[src/rtl/vn_pkg.sv]
// Shared definitions for the fetch sequencer, the decoder and the execute stage.
// Address width, word width, opcode field position and the fetch-state encoding.
// One source of truth so that every stage slices the instruction the same way.
package vn_pkg;

    localparam int ADDR_W  = 12;
    localparam int DATA_W  = 16;
    localparam int OPC_W   = 4;

    // The opcode occupies the top OPC_W bits of the word; the operand is the rest.
    localparam int OPC_MSB = DATA_W - 1;
    localparam int OPC_LSB = DATA_W - OPC_W;
    localparam int OPND_W  = DATA_W - OPC_W;

    typedef enum logic [2:0] {
        FS_IDLE,
        FS_REQ,
        FS_WAIT,
        FS_HOLD,
        FS_JUMP,
        FS_DRAIN
    } fetch_state_t;

    function automatic logic [OPC_W-1:0] opcode_of(input logic [DATA_W-1:0] word);
        return word[OPC_MSB:OPC_LSB];
    endfunction

    function automatic logic [OPND_W-1:0] operand_of(input logic [DATA_W-1:0] word);
        return word[OPND_W-1:0];
    endfunction

endpackage

[src/rtl/instr_fetch.sv]
// Instruction fetch sequencer: reads at PC_Q, latches the word into IR, presents it to execute.
// Latency: read issued one edge after REQ; IR_VALID high one edge after MEM_ACK (3 cycles/instr).
// Backpressure: IR_READY low holds IR and stalls further reads; BUS_BUSY holds off new reads.
// Ports: clk/REST_N; START/HALT control; PC_Q in, PC_EN/PC_LOAD/PC_DIN to the PC;
//        MEM_RD/MEM_ADDR/MEM_ACK/MEM_RDATA/BUS_BUSY memory bus; IR/OPCODE/OPERAND/INSTR_PC/
//        IR_VALID/IR_READY to execute; JMP_EN/JMP_ADDR redirect from execute.
module instr_fetch
    import vn_pkg::*;
(
    input  logic              clk,
    input  logic              REST_N,
    input  logic              START,
    input  logic              HALT,
    input  logic [ADDR_W-1:0] PC_Q,
    output logic              PC_EN,
    output logic              PC_LOAD,
    output logic [ADDR_W-1:0] PC_DIN,
    output logic              MEM_RD,
    output logic [ADDR_W-1:0] MEM_ADDR,
    input  logic              MEM_ACK,
    input  logic [DATA_W-1:0] MEM_RDATA,
    input  logic              BUS_BUSY,
    output logic [DATA_W-1:0] IR,
    output logic [OPC_W-1:0]  OPCODE,
    output logic [OPND_W-1:0] OPERAND,
    output logic [ADDR_W-1:0] INSTR_PC,
    output logic              IR_VALID,
    input  logic              IR_READY,
    input  logic              JMP_EN,
    input  logic [ADDR_W-1:0] JMP_ADDR
);

    fetch_state_t state;

    // Field split is a pure slice of the IR register, so it is as stable as IR itself.
    assign OPCODE  = opcode_of(IR);
    assign OPERAND = operand_of(IR);

    always_ff @(posedge clk or negedge REST_N) begin
        if (!REST_N) begin
            state    <= FS_IDLE;
            PC_EN    <= 1'b0;
            PC_LOAD  <= 1'b0;
            PC_DIN   <= '0;
            MEM_RD   <= 1'b0;
            MEM_ADDR <= '0;
            IR       <= '0;
            INSTR_PC <= '0;
            IR_VALID <= 1'b0;
        end else begin
            // PC control outputs are single-cycle pulses.
            PC_EN   <= 1'b0;
            PC_LOAD <= 1'b0;

            case (state)
                FS_IDLE: begin
                    // A jump while idle only sets the boot vector; fetching waits for START.
                    if (JMP_EN) begin
                        PC_LOAD <= 1'b1;
                        PC_DIN  <= JMP_ADDR;
                    end else if (START) begin
                        state <= FS_REQ;
                    end
                end

                FS_REQ: begin
                    if (JMP_EN) begin
                        PC_LOAD  <= 1'b1;
                        PC_DIN   <= JMP_ADDR;
                        IR_VALID <= 1'b0;
                        state    <= FS_JUMP;
                    end else if (HALT) begin
                        state <= FS_IDLE;
                    end else if (!BUS_BUSY) begin
                        MEM_RD   <= 1'b1;
                        MEM_ADDR <= PC_Q;
                        state    <= FS_WAIT;
                    end
                end

                FS_WAIT: begin
                    if (JMP_EN) begin
                        // The in-flight read is now stale: its data is dropped and the
                        // PC is not incremented, since the load supersedes it.
                        PC_LOAD <= 1'b1;
                        PC_DIN  <= JMP_ADDR;
                        if (MEM_ACK) begin
                            MEM_RD <= 1'b0;
                            state  <= FS_JUMP;
                        end else begin
                            state <= FS_DRAIN;
                        end
                    end else if (MEM_ACK) begin
                        IR       <= MEM_RDATA;
                        INSTR_PC <= MEM_ADDR;
                        MEM_RD   <= 1'b0;
                        IR_VALID <= 1'b1;
                        PC_EN    <= 1'b1;
                        state    <= FS_HOLD;
                    end
                end

                FS_HOLD: begin
                    if (JMP_EN) begin
                        PC_LOAD  <= 1'b1;
                        PC_DIN   <= JMP_ADDR;
                        IR_VALID <= 1'b0;
                        state    <= FS_JUMP;
                    end else if (IR_READY) begin
                        IR_VALID <= 1'b0;
                        state    <= HALT ? FS_IDLE : FS_REQ;
                    end
                end

                FS_DRAIN: begin
                    // The bus protocol requires the read to complete before a new one.
                    if (MEM_ACK) begin
                        MEM_RD <= 1'b0;
                        state  <= FS_JUMP;
                    end
                end

                FS_JUMP: begin
                    // One settling cycle so PC_Q shows the jump target before REQ samples it.
                    state <= HALT ? FS_IDLE : FS_REQ;
                end

                default: state <= FS_IDLE;
            endcase
        end
    end

endmodule

[config.mk]
export PLATFORM = ihp-sg13g2
export DESIGN_NAME = instr_fetch
export DESIGN_NICKNAME = d
export VERILOG_FILES = /design/src/rtl/vn_pkg.sv /design/src/rtl/instr_fetch.sv
export SDC_FILE = /design/constraint.sdc
export NUM_CORES = 1
export LEC_CHECK = 0
export BUFFER_PORTS_ARGS = -buffer_cell sg13g2_buf_2
export CORE_MARGIN = 22
export CORE_UTILIZATION = 44
export CTS_CLUSTER_DIAMETER = 60
export DETAILED_ROUTE_END_ITERATION = 10
export GPL_TIMING_DRIVEN = 0
export PLACE_DENSITY = 0.84
export SYNTH_ARGS = -nofsm -noshare
export SYNTH_HDL_FRONTEND = slang
export SYNTH_SLANG_ARGS = --single-unit
[constraint.sdc]
create_clock -name clk -period 1.1 [get_ports clk]
set_clock_uncertainty 0.05 [all_clocks]
set_input_delay 0.11 -clock clk [delete_from_list [all_inputs] [get_ports clk]]
set_output_delay 0.11 -clock clk [all_outputs]
set_load 0.02 [all_outputs]
==> flow_summary.toml, run 1 <==
[run_status]
outcome = "finished with violations"
violations = "fanout limit, setup timing"

[global_routing]
grt_max_degree = 17
antenna_found_initial = 0
grt_usage_pct = 7.51
grt_overflow = 0
grt_pass1_wl_mm = 17.1
grt_pass1_vias = 2292

[synthesis]
yosysTopAreaCell = "dfrbpq_1"
ys_ff_latch = 59
synth_top_area_share_pct = 63.1
synthTopCellsByCount = "dfrbpq_1, mux2_1, buf_1"
ys_types = 22
yosysMostFrequentCell = "dfrbpq_1"
yosys-top-cells-area = "dfrbpq_1, mux2_1, buf_8"
synth_fp_nets = 228
yosysSeqAreaShare_pct = 63.1
avgSynthCellArea_um2 = 25.5
yosys_warnings = 1
synthesis.area_mm2 = 0.00458
netlist_instances = 180
ys.flop_type = "dfrbpq_1"

[routing]
wl_per_cell_um = 29.1
ant_nets = 0
drt_wl_total_mm = 11.5
drt_iter0_drc = 104
vias_per_cell = 5.23
firstDrtPassIters = 4
vias = 2066
drc = 0

[clock_tree]
clk_path_buf_depth = 2
tritoncts = "built"
htree_levels = 4
root_buffer = "buf_4"
cts.sinks = 59
worstSkewPairLatency_ps = 320
path_clk_slew_ps = 30
cts_inserted_buffers = 17

[sta]
hold_ws_ps = 63.9
max_freq_mhz = 867
rsz0062_at_grt = "true"
fin_ws_ps = -53.5
hold_viol_final = 0
period_minus_slack_ps = 1150
worst_slew_pin_slew_ps = 225
slew_headroom_pct = 91.0
final-max-slew-violation-count = 0
fanout_violations = 1
setup_viol = 31
post-route-period-util_pct = 105

[setup_path]
worstSetupEndpointType = "flip-flop"
critPathArrivalTime_ps = 1310
crit_required_ps = 1260
critPathMaxFanout = 8
critical_path_class = "flip-flop to flip-flop"
start_kind = "flip-flop"

[flow_run]
drv_cap = 0

[floorplan]
die_w_um = 146
core_region_area_mm2 = 0.0100
num_io_pins = 120
rows = 26
nWellTaps = 0
fp.dieH_um = 146
die_area_mm2 = 0.0213
start_util_pct = 45.8

[final_layout]
area_delta_synth_final_pct = 58.4
diodes = 0
drive_above_1_share_pct = 42.0
nNetsFinal = 440

[placement]
gp_congestion = 0.543
port-buffer-count = 118
dp_hpwl_mm = 8.19

[pwr]
p_per_area_mw_per_mm2 = 1330
vdd_drop_max_mv = 12.6
leakagePower_nw = 251
power_mw = 9.63

[hold_path]
hold_class = "input pin to async pin"
==> cell usage in the layout, fill, tap and decap left out <==
cell and instances:
buf_8 20, nand2b_1 2, and2_1 2, nor2_1 4, dlygate4sd3_1 41, o21ai_1 5
nor2b_2 4, mux2_2 4, a21oi_2 1, nor2_2 2, a21oi_1 6, buf_16 8
nand3b_1 1, or3_1 3, buf_1 43, mux2_1 49, nand3_1 4, dfrbpq_2 2
dfrbpq_1 57, nor3_2 1, nand2_1 2, buf_2 121, nor3_1 2, inv_1 7
a21o_1 1, buf_4 3
==> path summary, 6_finish.rpt <==
path,start,slack [ps],end,cells past startpoint
worst max-delay path,state[1]$_DFFE_PN0P_,-50,IR[5]$_DFFE_PN0P_,7
worst min-delay path,REST_N,60,MEM_ADDR[4]$_DFFE_PN0P_,2
worst max register to register,state[1]$_DFFE_PN0P_,-50,IR[5]$_DFFE_PN0P_,7
worst min register to register,IR_VALID$_DFFE_PN0P_,250,IR_VALID$_DFFE_PN0P_,2
max in group asynchronous,REST_N,390,IR[15]$_DFFE_PN0P_,4
min in group clk,BUS_BUSY,60,state[1]$_DFFE_PN0P_,4
==> cell type report <==
class / count / area, um^2
flip-flops and latches: 59 / 2890
inverters: 2 / 10.9
clock inverters: 5 / 27.2
clock buffers: 17 / 392
plain buffers: 24 / 325
repair buffers: 195 / 2240
multi-input cells: 93 / 1370
fillers: 402 / 2740
==> where the power goes <==
part           internal, mW  switching (mW)
Combinational          1.67            1.58
Sequential             4.28           0.395
Clock                  1.11           0.600
Total                  7.05            2.58
==> worst max-delay path, cell delays in order, from the launching register on <==
cell	delay, ps
dfrbpq_2	190
buf_8	70
nand3b_1	120
nor3_2	170
buf_1	130
buf_8	90
buf_16	70
mux2_1	150
==> state kept, by name, summed over array words and instances (netlist names) <==
register / cells
PC_DIN: 12
IR_VALID: 1
PC_LOAD: 1
PC_EN: 1
IR: 16
MEM_RD: 1
MEM_ADDR: 12
state: 3
INSTR_PC: 12
==> per-layer routing <==
layer   vias up  share of wire [%]  routed length, um  track usage (%)
Metal4        0                2.2                253            0.562
Metal3       25                 40               4620             10.8
Metal1     1086                  -                  -                -
Metal5        -                  0                  0                0
Metal2      955                 58               6610             19.9
==> logic make-up (layout without fill, tap and decap cells) <==
group / count (synthesis) / count (layout) / share of synthesized area (%)
buf+inv: 28 / 243 / 7.40
mux: 53 / 53 / 21.1
simple gates: 27 / 27 / 5.74
compound gates: 13 / 13 / 2.65
flops: 59 / 59 / 63.1
==> metrics by stage <==
stage | area, um^2 | util [%] | TNS (ps) | instances | setup slack (ps)
final | 7260 | 72.6 | -925 | 395 | -53.5
after global routing | 7260 | 72.6 | -2830 | 395 | -108
after CTS | 7220 | 72.2 | -1660 | 393 | -68.1
after detailed placement | 5790 | 57.9 | -17910 | 317 | -489
after global placement | 5650 | 56.5 | -1330 | 298 | -41.1
after floorplan | 4580 | - | 0 | 180 | 60.5
==> timing repair <==
| item | in CTS | in global routing |
|---|---|---|
| resized for setup | 33 | 8 |
| hold buffers | 41 | 0 |
| setup buffers | 17 | 5 |
| endpoints found under the hold margin | 41 | 0 |
| endpoints found under the setup margin | 53 | 51 |
| pin swaps | 3 | 4 |
Power figures use the tool's default switching activity.
==> inputs of run 2 (changes only) <==
- CORE_UTILIZATION: 44 -> 48
- HOLD_SLACK_MARGIN: not set -> 0.1
- PLACE_DENSITY: 0.84 -> 0.87
- clock period: 1.1 -> 1.2 ns (I/O delays scaled with it)
==> run 2 against run 1 <==
The flow finishes with violations (fanout limit); sequential share of layout area increased by 0.69 points; count of clock-buffer cells in the layout unchanged; non-clock buffer count decreased by 6; worst hold slack better by 70 ps; flip-flop and latch count is the same; register-to-register slack improved by 110 ps; clock power down 8%; total power decreased by 8.8%.
==> flow_summary.toml, run 2 (synthesized netlist as in run 1, its figures left out) <==
[routing]
vias = 2007
vias_per_cell = 5.16
drt_wl_total_mm = 11.3
drc = 0
firstDrtPassIters = 4
drt_iter0_drc = 80
ant_nets = 0
wl_per_cell_um = 29.0

[setup_path]
crit_buf_inv = 4
cp_slowest_cell = "dfrbpq_2"
cpLargestDelayFamily = "simple AND/OR/NAND/NOR gates"
cpPeakStageDelay_ps = 190
critPathMaxFanout = 8
critical_path_class = "flip-flop to flip-flop"
worstSetupEndpointType = "flip-flop"
ff2ff_setup_slack_ps = 60
crit_required_ps = 1360
critPathArrivalTime_ps = 1300
path_cells = "buf_8 -> nor2b_2 -> nor2b_2 -> and2_1 -> buf_8 -> buf_16 -> buf_16 -> mux2_1"
start_kind = "flip-flop"

[sta]
period_minus_slack_ps = 1140
worst_slew_pin_slew_ps = 238
rsz0062_at_grt = "true"
final-max-slew-violation-count = 0
hold_viol_final = 0
post-route-period-util_pct = 95.1
fanout_violations = 1
setup_viol = 0
max_freq_mhz = 877
slew_headroom_pct = 90.5

[global_routing]
grt_pass1_wl_mm = 16.5
metal3_usage_pct = 11.4
top_usage_layer = "Metal2"
grt_pass1_vias = 2209
antenna_found_initial = 0
metal2_usage_pct = 21.2
grt_overflow = 0
grt_use_metal4_pct = 0
grt_usage_pct = 7.82
grt_max_degree = 17

[placement]
dpl_cell_area_mm2 = 0.00579
dp_hpwl_mm = 7.89
port-buffer-count = 118
gp_congestion = 0.542

[final_layout]
final_cell_mix = "buf_2, dfrbpq_1, mux2_1"
final_util_pct = 77.5
final_common_cell = "buf_2"
nNetsFinal = 434
area_delta_synth_final_pct = 55.7
nFillCells = 359
largest_reg_flops = 16
drive_above_1_share_pct = 41.9
final_cell_area_mm2 = 0.00714
multi_input_area_mm2 = 0.00136
diodes = 0
regMostFlops = "IR"
regArea_mm2 = 0.00289

[pwr]
seq_power_share_pct = 48.9
power_mw = 8.78
vdd_drop_max_mv = 9.22
clockPowerShare_pct = 18.0
p_per_area_mw_per_mm2 = 1230
swShare_pct = 26.8
switchingPower_mw = 2.35
pwr-share-comb_pct = 33.2
p_int_mw = 6.43
leakagePower_nw = 206

[clock_tree]
clk_path_buf_depth = 2
root_buffer = "buf_4"
cts_inserted_buffers = 17
htree_levels = 4
tritoncts = "built"
path_clk_slew_ps = 30
worstSkewPairLatency_ps = 330
cts.sinks = 59

[hold_path]
hold_class = "input pin to flip-flop"

[floorplan]
rows = 25
fp.dieH_um = 142
num_io_pins = 120
die_area_mm2 = 0.0201
nWellTaps = 0
die_w_um = 142
core_region_area_mm2 = 0.00921
start_util_pct = 49.8

[run_status]
outcome = "finished with violations"
violations = "fanout limit"

[flow_run]
drv_cap = 0
==> run 2: stage by stage <==
stage	instances	hold WS (ps)	setup TNS [ps]	setup WS [ps]
finish	389	134	0	59.2
global route	389	132	-5.05	-5.05
floorplan	180	142	0	160
global placement	298	241	0	49.1
CTS	389	116	0	4.94
detailed placement	317	252	-13520	-419
==> run 2: area by class of cell <==
type | instances | area share [%]
Multi-Input combinational cell | 93 | 19.0
Sequential cell | 59 | 40.6
Inverter | 2 | 0.153
Buffer | 24 | 4.25
Timing Repair Buffer | 189 | 30.2
Clock inverter | 5 | 0.381
Clock buffer | 17 | 5.49
==> run 2: layer usage <==
layer	vias up	routed length, um
Metal1	1076	-
Metal2	911	6660
Metal3	20	4540
Metal4	0	78
Metal5	-	0
==> run 2: power groups by stage <==
| stage | combinational [mW] | sequential, mW | clock, mW |
|---|---|---|---|
| 3_5_place_dp | 2.78 | 4.28 | 0 |
| 4_1_cts | 2.94 | 4.28 | 1.59 |
| 2_1_floorplan | 1.14 | 4.72 | 0 |
| 3_3_place_gp | 2.69 | 4.26 | 0 |
| 5_1_grt | 3.12 | 4.37 | 1.68 |
| 6_report | 2.92 | 4.29 | 1.58 |
==> run 2: path summary, 6_finish.rpt <==
| path | from | to | cells after the start |
|---|---|---|---|
| min in group asynchronous | REST_N | MEM_ADDR[5]$_DFFE_PN0P_ | 3 |
| max in group asynchronous | REST_N | MEM_ADDR[0]$_DFFE_PN0P_ | 5 |
| min reg2reg | IR_VALID$_DFFE_PN0P_ | IR_VALID$_DFFE_PN0P_ | 2 |
| max reg2reg | state[0]$_DFFE_PN0P_ | MEM_ADDR[5]$_DFFE_PN0P_ | 8 |
| max | state[0]$_DFFE_PN0P_ | MEM_ADDR[5]$_DFFE_PN0P_ | 8 |
| min | JMP_EN | state[0]$_DFFE_PN0P_ | 4 |
==> run 2: repair_timing <==
item	CTS	global route
pin swaps	2	1
setup buffers	10	1
gates resized for setup	22	6
gates cloned	0	0
setup endpoints to repair	50	39
hold buffers	42	0
hold endpoints to repair	43	0
==> run 2: tightest hold or removal path: stages <==
cell and delay [ps]:
buf_2 70, or3_1 80, nand3_1 70, mux2_2 130
==> inputs of run 3 (changes only) <==
- ABC_AREA: not set -> 1
==> run 3 against run 2 <==
Count of clock-buffer cells in the layout unchanged; the run still ends with fanout limit unresolved; total power is 6.6% lower; critical path depth increased by 1; highest routed layer is now Metal5; non-clock buffer count rose by 17; synthesized cell count rose by 26%; fmax is 2.0% lower; global-route usage up 1.3 points.
==> flow_summary.toml, run 3 <==
[flow_run]
drv_cap = 0

[floorplan]
fp.dieH_um = 141
nWellTaps = 0
core_region_area_mm2 = 0.00912
num_io_pins = 120
start_util_pct = 49.4
die_w_um = 141
die_area_mm2 = 0.0199
rows = 25

[pwr]
p_per_area_mw_per_mm2 = 1150
vdd_drop_max_mv = 15.8
power_mw = 8.21
leakagePower_nw = 197

[clock_tree]
htree_levels = 4
tritoncts = "built"
cts_inserted_buffers = 17
clk_path_buf_depth = 2
cts.sinks = 59
path_clk_slew_ps = 30
worstSkewPairLatency_ps = 320
root_buffer = "buf_4"

[routing]
drt_iter0_drc = 179
vias = 2423
drc = 0
drt_wl_total_mm = 13.4
wl_per_cell_um = 29.3
vias_per_cell = 5.31
firstDrtPassIters = 4
ant_nets = 0

[global_routing]
grt_max_degree = 17
antenna_found_initial = 0
grt_pass1_vias = 2473
grt_pass1_wl_mm = 19.1
grt_overflow = 0
grt_usage_pct = 9.15

[sta]
slew_headroom_pct = 90.6
period_minus_slack_ps = 1160
post-route-period-util_pct = 97.0
hold_viol_final = 0
final-max-slew-violation-count = 0
fanout_violations = 1
rsz0062_at_grt = "true"
fin_ws_ps = 36.2
tns_ps = 0
max_freq_mhz = 859
worst_slew_pin_slew_ps = 235
setup_viol = 0

[synthesis]
yosys-top-cells-area = "dfrbpq_1, mux2_1, nand2_1"
yosysMostFrequentCell = "dfrbpq_1"
synthTopCellsByCount = "dfrbpq_1, nand2_1, mux2_1"
ys.flop_type = "dfrbpq_1"
yosysTopAreaCell = "dfrbpq_1"
avgSynthCellArea_um2 = 19.9
yosysSeqAreaShare_pct = 64.1
synthesis.area_mm2 = 0.00451
yosys_warnings = 1
ys_ff_latch = 59
ys_types = 19
synth_fp_nets = 275
netlist_instances = 227
synth_top_area_share_pct = 64.1

[final_layout]
final_common_cell = "buf_2"
drive_above_1_share_pct = 35.7
largest_reg_flops = 16
final_util_pct = 78.2
nNetsFinal = 501
final_cell_area_mm2 = 0.00713
final_cell_mix = "buf_2, dfrbpq_1, buf_1"
area_delta_synth_final_pct = 58.1
regMostFlops = "IR"
diodes = 0

[placement]
dp_hpwl_mm = 8.64
post-place-ws_ps = -241
dpl_cell_area_mm2 = 0.00570
port-buffer-count = 119
gp_congestion = 0.586

[setup_path]
worstSetupEndpointType = "flip-flop"
critPathMaxFanout = 8
reg2regPathDepth = 9
crit_required_ps = 1340
start_kind = "flip-flop"
critical_path_class = "flip-flop to flip-flop"
critPathArrivalTime_ps = 1300

[hold_path]
hold_class = "input pin to flip-flop"
worstHoldPathCells = 6

[run_status]
outcome = "finished with violations"
violations = "fanout limit"
-- run 3: where the power goes --
group | internal (mW) | switching, mW
clock network | 1.01 | 0.573
registers | 3.76 | 0.319
logic | 1.12 | 1.42
total | 5.90 | 2.31
-- run 3: timing repair --
action / CTS / global route
setup buffers: 18 / 9
hold buffers: 45 / 0
resized for setup: 14 / 6
hold endpoints to repair: 45 / 0
gates cloned: 0 / 0
pin swaps: 5 / 7
endpoints found under the setup margin: 36 / 38
-- run 3: worst paths after layout --
check,start,end,slack [ps]
min in group asynchronous,REST_N,state[0]$_DFFE_PN0P_,190
max in group asynchronous,REST_N,PC_LOAD$_DFF_PN0_,370
setup / recovery,state[1]$_DFFE_PN0P_,MEM_ADDR[9]$_DFFE_PN0P_,40
hold reg to reg,MEM_RD$_DFFE_PN0P_,MEM_RD$_DFFE_PN0P_,250
hold / removal,IR_READY,IR_VALID$_DFFE_PN0P_,100
setup reg to reg,state[1]$_DFFE_PN0P_,MEM_ADDR[9]$_DFFE_PN0P_,40
-- run 3: stage by stage --
stage | hold WS, ps | instances
floorplan | 167 | 227
global placement | 234 | 346
detailed placement | 239 | 362
CTS | 101 | 447
global route | 120 | 456
finish | 103 | 456
-- run 3: critical path: stages, from the launching register on --
cell and delay [ps]:
dfrbpq_2 190, buf_2 90, nor2_2 80, nand3_1 100
buf_1 100, nor2_2 100, buf_8 100, buf_4 110
nand2_1 60, o21ai_1 50
-- run 3: per-layer routing --
metal	wire length (um)	global-route usage, %	share of wire [%]	vias to the layer above
Metal3	5600	13.6	42	84
Metal4	462	0.594	3.5	2
Metal2	7290	23.8	55	1112
Metal5	2	0	0.015	-
Metal1	-	-	-	1225
-- run 3: final cells by class --
class / count / area [um^2]
clock buffer: 17 / 392
clock inverter: 5 / 27.2
buffer: 23 / 221
multi-input combinational: 122 / 1290
timing repair buffer: 207 / 2170
sequential: 59 / 2900
inverter: 23 / 129
fill: 341 / 1990
-- run 3: cell families after synthesis --
kind of cell | count (synthesis) | share of synthesized area (%)
simple gates | 65 | 11.3
flops | 59 | 64.1
buf+inv | 46 | 7.41
compound gates | 29 | 5.88
mux | 28 | 11.3
